File: src/rtl/tdm_mux8_tx_pkg.sv
// Shared constants and state encoding for the 8-channel TDM transmit path.
package tdm_mux8_tx_pkg;

    localparam int CH_NUM = 8;
    localparam int SEL_W  = 3;

    localparam logic [SEL_W-1:0] FIRST_SEL = '0;
    localparam logic [SEL_W-1:0] LAST_SEL  = SEL_W'(CH_NUM - 1);

    typedef enum logic [0:0] {
        IDLE = 1'b0,
        SEND = 1'b1
    } state_t;

endpackage

File: src/rtl/tdm_mux8_tx_slice.sv
// Combinational 8:1 channel selector, WIDTH bits per channel.
module mux8_slice
    import tdm_mux8_tx_pkg::*;
#(
    parameter int WIDTH = 1
) (
    input  logic [CH_NUM*WIDTH-1:0] i_data,
    input  logic [SEL_W-1:0]        i_sel,
    output logic [WIDTH-1:0]        o_data
);

    logic [WIDTH-1:0] w_ch [CH_NUM];

    // Unpack the flat bus so the select is a plain array index.
    for (genvar g = 0; g < CH_NUM; g++) begin : g_unpack
        assign w_ch[g] = i_data[g*WIDTH +: WIDTH];
    end

    assign o_data = w_ch[i_sel];

endmodule

File: src/rtl/tdm_mux8_tx.sv
// 8-to-1 TDM transmitter: snapshots eight channels on start, then sends one
// channel per accepted beat with a channel index the receive demux can decode.
module tdm_mux8_tx
    import tdm_mux8_tx_pkg::*;
#(
    parameter int WIDTH = 1
) (
    input  logic                    clk,
    input  logic                    rst,
    input  logic                    start,
    input  logic [CH_NUM*WIDTH-1:0] din,
    input  logic                    ready,
    output logic [WIDTH-1:0]        out,
    output logic [SEL_W-1:0]        sel,
    output logic                    valid,
    output logic                    sof,
    output logic                    busy,
    output logic                    done
);

    state_t                  r_state;
    logic [CH_NUM*WIDTH-1:0] r_snap;
    logic [WIDTH-1:0]        r_out;
    logic [SEL_W-1:0]        r_sel;
    logic                    r_valid;
    logic                    r_sof;
    logic                    r_busy;
    logic                    r_done;

    logic [SEL_W-1:0]        w_next_sel;
    logic [WIDTH-1:0]        w_next_out;
    logic                    w_accept;
    logic                    w_last;

    assign w_next_sel = r_sel + SEL_W'(1);
    assign w_accept   = r_valid && ready;
    assign w_last     = (r_sel == LAST_SEL);

    // Data for the beat after the current one is looked up ahead of time so
    // that out can stay a register and still change on the accepting edge.
    mux8_slice #(.WIDTH(WIDTH)) u_next_mux (
        .i_data (r_snap),
        .i_sel  (w_next_sel),
        .o_data (w_next_out)
    );

    // Frame FSM: capture, per-beat advance with backpressure, back-to-back restart.
    always_ff @(posedge clk or posedge rst) begin
        if (rst) begin
            r_state <= IDLE;
            r_snap  <= '0;
            r_out   <= '0;
            r_sel   <= '0;
            r_valid <= 1'b0;
            r_sof   <= 1'b0;
            r_busy  <= 1'b0;
            r_done  <= 1'b0;
        end else begin
            r_done <= 1'b0;
            case (r_state)
                IDLE: begin
                    if (start) begin
                        r_state <= SEND;
                        r_snap  <= din;
                        r_out   <= din[WIDTH-1:0];
                        r_sel   <= FIRST_SEL;
                        r_valid <= 1'b1;
                        r_sof   <= 1'b1;
                        r_busy  <= 1'b1;
                    end
                end
                SEND: begin
                    if (w_accept) begin
                        if (w_last) begin
                            r_done <= 1'b1;
                            if (start) begin
                                // Restart in place: no idle gap between frames.
                                r_snap <= din;
                                r_out  <= din[WIDTH-1:0];
                                r_sel  <= FIRST_SEL;
                                r_sof  <= 1'b1;
                            end else begin
                                r_state <= IDLE;
                                r_out   <= '0;
                                r_sel   <= FIRST_SEL;
                                r_valid <= 1'b0;
                                r_sof   <= 1'b0;
                                r_busy  <= 1'b0;
                            end
                        end else begin
                            r_sel <= w_next_sel;
                            r_out <= w_next_out;
                            r_sof <= 1'b0;
                        end
                    end
                end
                default: r_state <= IDLE;
            endcase
        end
    end

    assign out   = r_out;
    assign sel   = r_sel;
    assign valid = r_valid;
    assign sof   = r_sof;
    assign busy  = r_busy;
    assign done  = r_done;

endmodule

File: config.mk
export PLATFORM = ihp-sg13g2
export DESIGN_NAME = tdm_mux8_tx
export DESIGN_NICKNAME = d
export VERILOG_FILES = /design/src/rtl/tdm_mux8_tx_pkg.sv /design/src/rtl/tdm_mux8_tx_slice.sv /design/src/rtl/tdm_mux8_tx.sv
export SDC_FILE = /design/constraint.sdc
export NUM_CORES = 1
export LEC_CHECK = 0
export BUFFER_PORTS_ARGS = -buffer_cell sg13g2_buf_4
export CAP_MARGIN = 40
export CORE_ASPECT_RATIO = 1.1
export CORE_MARGIN = 20
export CORE_UTILIZATION = 30
export CTS_CLUSTER_SIZE = 6
export DETAILED_ROUTE_END_ITERATION = 10
export PLACE_DENSITY = 0.6
export SYNTH_ARGS = -nofsm -noshare
export SYNTH_HDL_FRONTEND = slang
export SYNTH_SLANG_ARGS = --single-unit
export TNS_END_PERCENT = 20
File: constraint.sdc
create_clock -name clk -period 1.2 [get_ports clk]
set_clock_uncertainty 0.15 [all_clocks]
set_input_delay 0.18 -clock clk [delete_from_list [all_inputs] [get_ports clk]]
set_output_delay 0.18 -clock clk [all_outputs]
set_load 0.03 [all_outputs]
==> results.yml, run 1 <==
timing:
  hold_viol: 0
  worstMarginPinSlew_ps: 220.6
  maxSlewViolCount: 0
  rsz0062_at_grt: "false"
  fin_worst_hold_slack_ps: 25.71
  finalCritPeriodShare_pct: 92.99
  setup_viol_count_final: 0
  max_freq_mhz: 896.1
  finalSetupTns_ps: 0
  drv_fanout: 0
  relSlewSlack_pct: 91.20
  post-route-min-period_ps: 1116
clock_network:
  clk_transition_reported_paths_ps: 50
  clkLatencyLatePin_ps: 180
  cts_hold_buf: 0
  cts_buffer_depth: 2
  htreeDepth: 2
  cts_made_buffers: 5
  cts.root.buffer_cell: "buf_2"
  clkSinkCount: 15
  cts_tree: "done"
  cts_setup_buffers: 0
grt:
  grt_pass1_vias: 651
  grt_max_degree: 9
  grt_pass1_wl_mm: 3.967
  antenna_found_initial: 0
  track_usage_pct: 3.318
  gr-total-overflow: 0
floorplanning:
  row_count: 18
  num_io_pins: 20
  initial_core_util_pct: 31.80
  die_x_um: 104.9
  die_y_um: 111.4
  die_area_mm2: 0.01169
  taps: 0
  coreArea_mm2: 0.004376
final_layout:
  drive_above_1_share_pct: 29.52
  nets: 116
  area_growth_pct: 24.38
  fin_area_mm2: 0.001731
  layout_common_cells: "buf_4, dfrbpq_1, buf_1"
  fin_util_pct: 39.55
  fillers: 282
  layout_commonest_cell: "buf_4"
  n_antenna_cell: 0
job:
  drv_cap: 0
setup_path:
  regToRegEndpoint: "r_snap[6]"
  cp.arrival_ps: 790
  end_kind: "primary output"
  r2r_start: "sel[2]"
  crit_start: "sel[0]"
  path_max_fanout: 8
  critical_path_class: "reg2out"
  ff2ff_path_depth: 4
  required_ps: 870
  crit_path_end: "sel[0]"
  start_kind: "flip-flop"
  reg2reg_slack_ps: 90
synth:
  yosys.area.top_type_share_pct: 52.80
  synthCells: 73
  ys_types: 22
  ys_seq_area_share_pct: 52.80
  synth.avg_cell_area_um2: 19.06
  synth_area_mm2: 0.001392
  yosysWarnings: 1
  synth_seq_cells: 15
  syn-num-nets: 85
  yosys.area.top_type: "dfrbpq_1"
  synth.area.top_cells: "dfrbpq_1, mux2_1, o21ai_1"
worst_hold_path:
  hold_path.class: "in2reg"
  whs_path_depth: 2
routing:
  vias: 548
  first_iter_violations: 8
  wl_mm: 2.381
  viasPerCell: 5.219
  drc_errors: 0
  routedWlPerCell_um: 22.68
  dr.pass1.iters: 4
  postRouteAntennaNets: 0
power:
  vdd_drop_max_mv: 10.56
  power.share.switching_pct: 27.23
  p_leak_nw: 174.4
  intPower_mw: 1.462
  p_comb_share_pct: 37.3
  clkPwrFrac_pct: 10.7
  switchingPower_mw: 0.5471
  power.density_mw_per_mm2: 1161
  seqPwrFrac_pct: 52.0
place:
  dpl.hpwl_mm: 1.883
  port_buffers: 19
  place_area_mm2: 0.001664
  place.gp.congestion: 0.4922
outcome:
  status: "completed"
[critical path, cell delays in order (launching register included)]
cell      delay [ps]
dfrbpq_2         190
buf_1            170
buf_1            130
buf_4            110
[stage by stage]
step	worst slack (ps)	std cells	power, mW
after floorplan	-9.799	73	1.629
after global placement	76.72	97	1.801
after detailed placement	44.51	97	1.818
after CTS	43.81	105	2.032
after global routing	17.51	105	2.143
final	84.09	105	2.009
[cell families after synthesis]
family / after synthesis / synth area share, %
flip-flops: 15 / 52.80
AND/OR/NAND/NOR: 29 / 18.64
multiplexers: 9 / 11.86
buffers and inverters: 8 / 8.083
XOR/XNOR: 2 / 2.086
AO/OA/AOI/OAI: 10 / 6.519
[worst min path at each step]
stage	startpoint	to	slack (ps)
floorplan	start	sel[0]	110
detailed placement	out	out	150
global placement	sof	sof	150
finish	start	sel[0]	30
global route	din[3]	r_snap[3]	3
CTS	start	sel[0]	20
[power groups by stage]
stage               clock network (mW)  logic, mW  registers [mW]
CTS                              0.220      0.763            1.05
floorplan                            0      0.469            1.16
global route                     0.248      0.833            1.06
finish                           0.215      0.750            1.04
detailed placement                   0      0.759            1.06
global placement                     0      0.745            1.06
[registers in the layout, summed over array words and instances (netlist names)]
name / count
busy: 1
r_state: 1
out: 1
done: 1
sof: 1
sel: 3
r_snap: 7
[cell type report]
type | count | area [um2] | area share (%)
clock buffers | 7 | 59.88 | 3.459
flip-flops and latches | 15 | 740.3 | 42.77
repair buffers | 28 | 359.3 | 20.75
clock inverters | 1 | 5.443 | 0.3145
inverters | 4 | 21.77 | 1.258
multi-input cells | 50 | 544.3 | 31.45
[cell usage after synthesis (all sizes together)]
master / n
nand3: 3
buf: 4
xnor2: 2
nand3b: 1
nand2b: 5
nand4: 2
nor3: 3
nor2b: 2
nand2: 8
or2: 1
a21oi: 2
or4: 1
o21ai: 8
nor2: 3
dfrbpq: 15
inv: 4
mux2: 9
[timing repair]
action | 4_1_cts | 5_1_grt
gates resized for setup | 0 | 1
endpoints found under the hold margin | 0 | 0
endpoints found under the setup margin | 0 | 1
[layer usage]
layer | vias up | wire length [um] | GRT usage [%]
Metal1 | 321 | - | -
Metal2 | 225 | 1307 | 8.284
Metal3 | 2 | 1065 | 5.362
Metal4 | 0 | 7 | 0
Metal5 | - | 0 | 0
(Power assumes the default switching activity.)
==> run 2: changes to the inputs <==
- ABC_AREA: unset -> 1
- CORE_UTILIZATION: 30 -> 31
- PLACE_DENSITY: 0.6 -> 0.61
==> run 2 against run 1 <==
Power shrank 2.5%. First-iteration DRC count rose to 6.3 times the previous value. Synthesized cell count up 22%. Cell count up 21%. Highest routed layer unchanged.
==> results.yml, run 2 <==
floorplanning:
  num_io_pins: 20
  die_y_um: 108.9
  coreArea_mm2: 0.004010
  die_area_mm2: 0.01117
  initial_core_util_pct: 33.35
  taps: 0
  row_count: 17
  die_x_um: 102.6
final_layout:
  nets: 140
  drive_above_1_share_pct: 24.41
  fillers: 260
  fin_area_mm2: 0.001784
  layout_commonest_cell: "nand2_1"
  fin_cells: 127
  top_register: "r_snap"
  n_antenna_cell: 0
  area_growth_pct: 33.38
  largest_reg_flops: 7
  layout_common_cells: "nand2_1, buf_4, nand3_1"
timing:
  hold_viol: 0
  maxSlewViolCount: 0
  drv_fanout: 0
  finalSetupTns_ps: 0
  post-route-min-period_ps: 1112
  finalCritPeriodShare_pct: 92.68
  setup_viol_count_final: 0
  relSlewSlack_pct: 90.23
  fin_worst_hold_slack_ps: 8.055
  max_freq_mhz: 899.2
  worstMarginPinSlew_ps: 245.1
setup_path:
  cp_cell_sequence: "inv_2 > nor3_2 > nand3_1 > nand2_2 > nand2_2 > nand2_1 > nand2_1"
  required_ps: 1120
  path_max_fanout: 8
  cp.arrival_ps: 1040
  critical_path_class: "reg2reg"
  r2r_start: "sel[1]"
  start_kind: "flip-flop"
  reg2reg_slack_ps: 90
  regToRegEndpoint: "r_snap[7]"
  slowest_delay_ps: 200
  ff2ff_path_depth: 7
  slowest_stage: "dfrbpq_1"
  end_kind: "flip-flop"
routing:
  dr.pass1.iters: 4
  drc_errors: 0
  vias: 680
  viasPerCell: 5.354
  routedWlPerCell_um: 20.63
  first_iter_violations: 50
  postRouteAntennaNets: 0
  wl_mm: 2.620
power:
  clkPwrFrac_pct: 10.3
  vdd_drop_max_mv: 7.241
  power.density_mw_per_mm2: 1098
  p_leak_nw: 147.1
  switchingPower_mw: 0.6053
  p_comb_share_pct: 36.2
  power.share.switching_pct: 30.91
  intPower_mw: 1.353
  seqPwrFrac_pct: 53.5
place:
  port_buffers: 19
  place_area_mm2: 0.001657
  dpl.hpwl_mm: 2.032
  place.gp.congestion: 0.4967
  place_inst: 112
grt:
  grt_max_degree: 9
  grt_pass1_wl_mm: 4.154
  track_usage_pct: 3.401
  antenna_found_initial: 0
  grt_pass1_vias: 689
  gr-total-overflow: 0
outcome:
  status: "completed"
synth:
  ys_types: 16
  synth.avg_cell_area_um2: 15.02
  synth.area.top_cells: "dfrbpq_1, nand2_1, nand3_1"
  yosysWarnings: 1
  synth_ff_type: "dfrbpq_1"
  yosys.area.top_type_share_pct: 54.95
  synth_seq_cells: 15
  synth_common_cells: "nand2_1, dfrbpq_1, nand3_1"
  syn-num-nets: 101
  synthCells: 89
  synth_area_mm2: 0.001337
  ys_seq_area_share_pct: 54.95
  post-synth-top-count-cell: "nand2_1"
  yosys.area.top_type: "dfrbpq_1"
worst_hold_path:
  hold_path.startpoint: "din[2]"
  whs_path_depth: 3
  hold_path.class: "in2reg"
  hold_end: "r_snap[2]"
clock_network:
  cts.root.buffer_cell: "buf_2"
  cts_made_buffers: 5
  clkSinkCount: 15
  clk_transition_reported_paths_ps: 50
  htreeDepth: 2
  cts_buffer_depth: 2
  cts_tree: "done"
  clkLatencyLatePin_ps: 180
job:
  drv_cap: 0
-- run 2: cell count changes after synthesis, sizes merged, moves of 4 or more --
cell and delta:
inv +4, mux2 -9, nand2 +15, nand2b -4, nand3 +12, nor2 +9, o21ai -5
-- run 2: what timing repair did --
item	in CTS	in global routing
setup buffers	0	8
gates resized for setup	0	1
endpoints found under the setup margin	0	8
endpoints found under the hold margin	0	1
hold buffers	0	1
-- run 2: worst max-delay path by stage --
stage | from | endpoint | slack, ps | cells after the start
4_1_cts | sel[1] | r_snap[7] | 60 | 7
6_report | sel[1] | r_snap[7] | 90 | 7
3_5_place_dp | sel[1] | r_snap[7] | 70 | 7
2_1_floorplan | sel[0] | r_snap[1] | 10 | 7
5_1_grt | sel[1] | r_snap[7] | -20 | 7
3_3_place_gp | sel[0] | r_snap[6] | 120 | 7
-- run 2: per-layer routing --
metal / vias to the layer above / routed length [um] / track usage (%)
Metal1: 376 / - / -
Metal2: 295 / 1386 / 7.877
Metal3: 9 / 1202 / 5.948
Metal4: 0 / 30 / 0
Metal5: - / 0 / 0
-- run 2: worst max-delay path, delay by kind of cell, from the launching register on --
kind	cells	cell delay (ps)
DFF	1	200
buffers and inverters	1	60
and+or+nand+nor	6	580
-- run 2: layout make-up --
class | count | area [um2] | share of cell area (%)
Sequential cell | 15 | 736.6 | 41.30
Multi-Input combinational cell | 64 | 538.9 | 30.21
Timing Repair Buffer | 34 | 410.1 | 22.99
Inverter | 8 | 47.17 | 2.645
Clock buffer | 5 | 45.36 | 2.543
Clock inverter | 1 | 5.443 | 0.3052
-- run 2: power by group through the flow --
stage               logic [mW]  registers [mW]  clock network [mW]
finish                   0.709            1.05               0.201
global route             0.785            1.07               0.227
CTS                      0.682            1.05               0.210
detailed placement       0.678            1.06                   0
global placement         0.676            1.05                   0
floorplan                0.316            1.14                   0
-- run 2: cells by family (layout without fill, tap and decap cells) --
kind of cell,Yosys count,count (layout),share of synthesized area (%)
AND/OR/NAND/NOR,55,55,33.92
buffers and inverters,10,48,4.749
AO/OA/AOI/OAI,9,9,6.377
flip-flops,15,15,54.95
-- run 2: stage by stage --
step	setup WS (ps)	utilization [%]	power (mW)
global route	-17.36	44.48	2.078
CTS	55.16	42.58	1.939
floorplan	14.61	-	1.460
finish	87.84	44.48	1.958
detailed placement	73.05	41.31	1.735
global placement	117.8	41.31	1.730
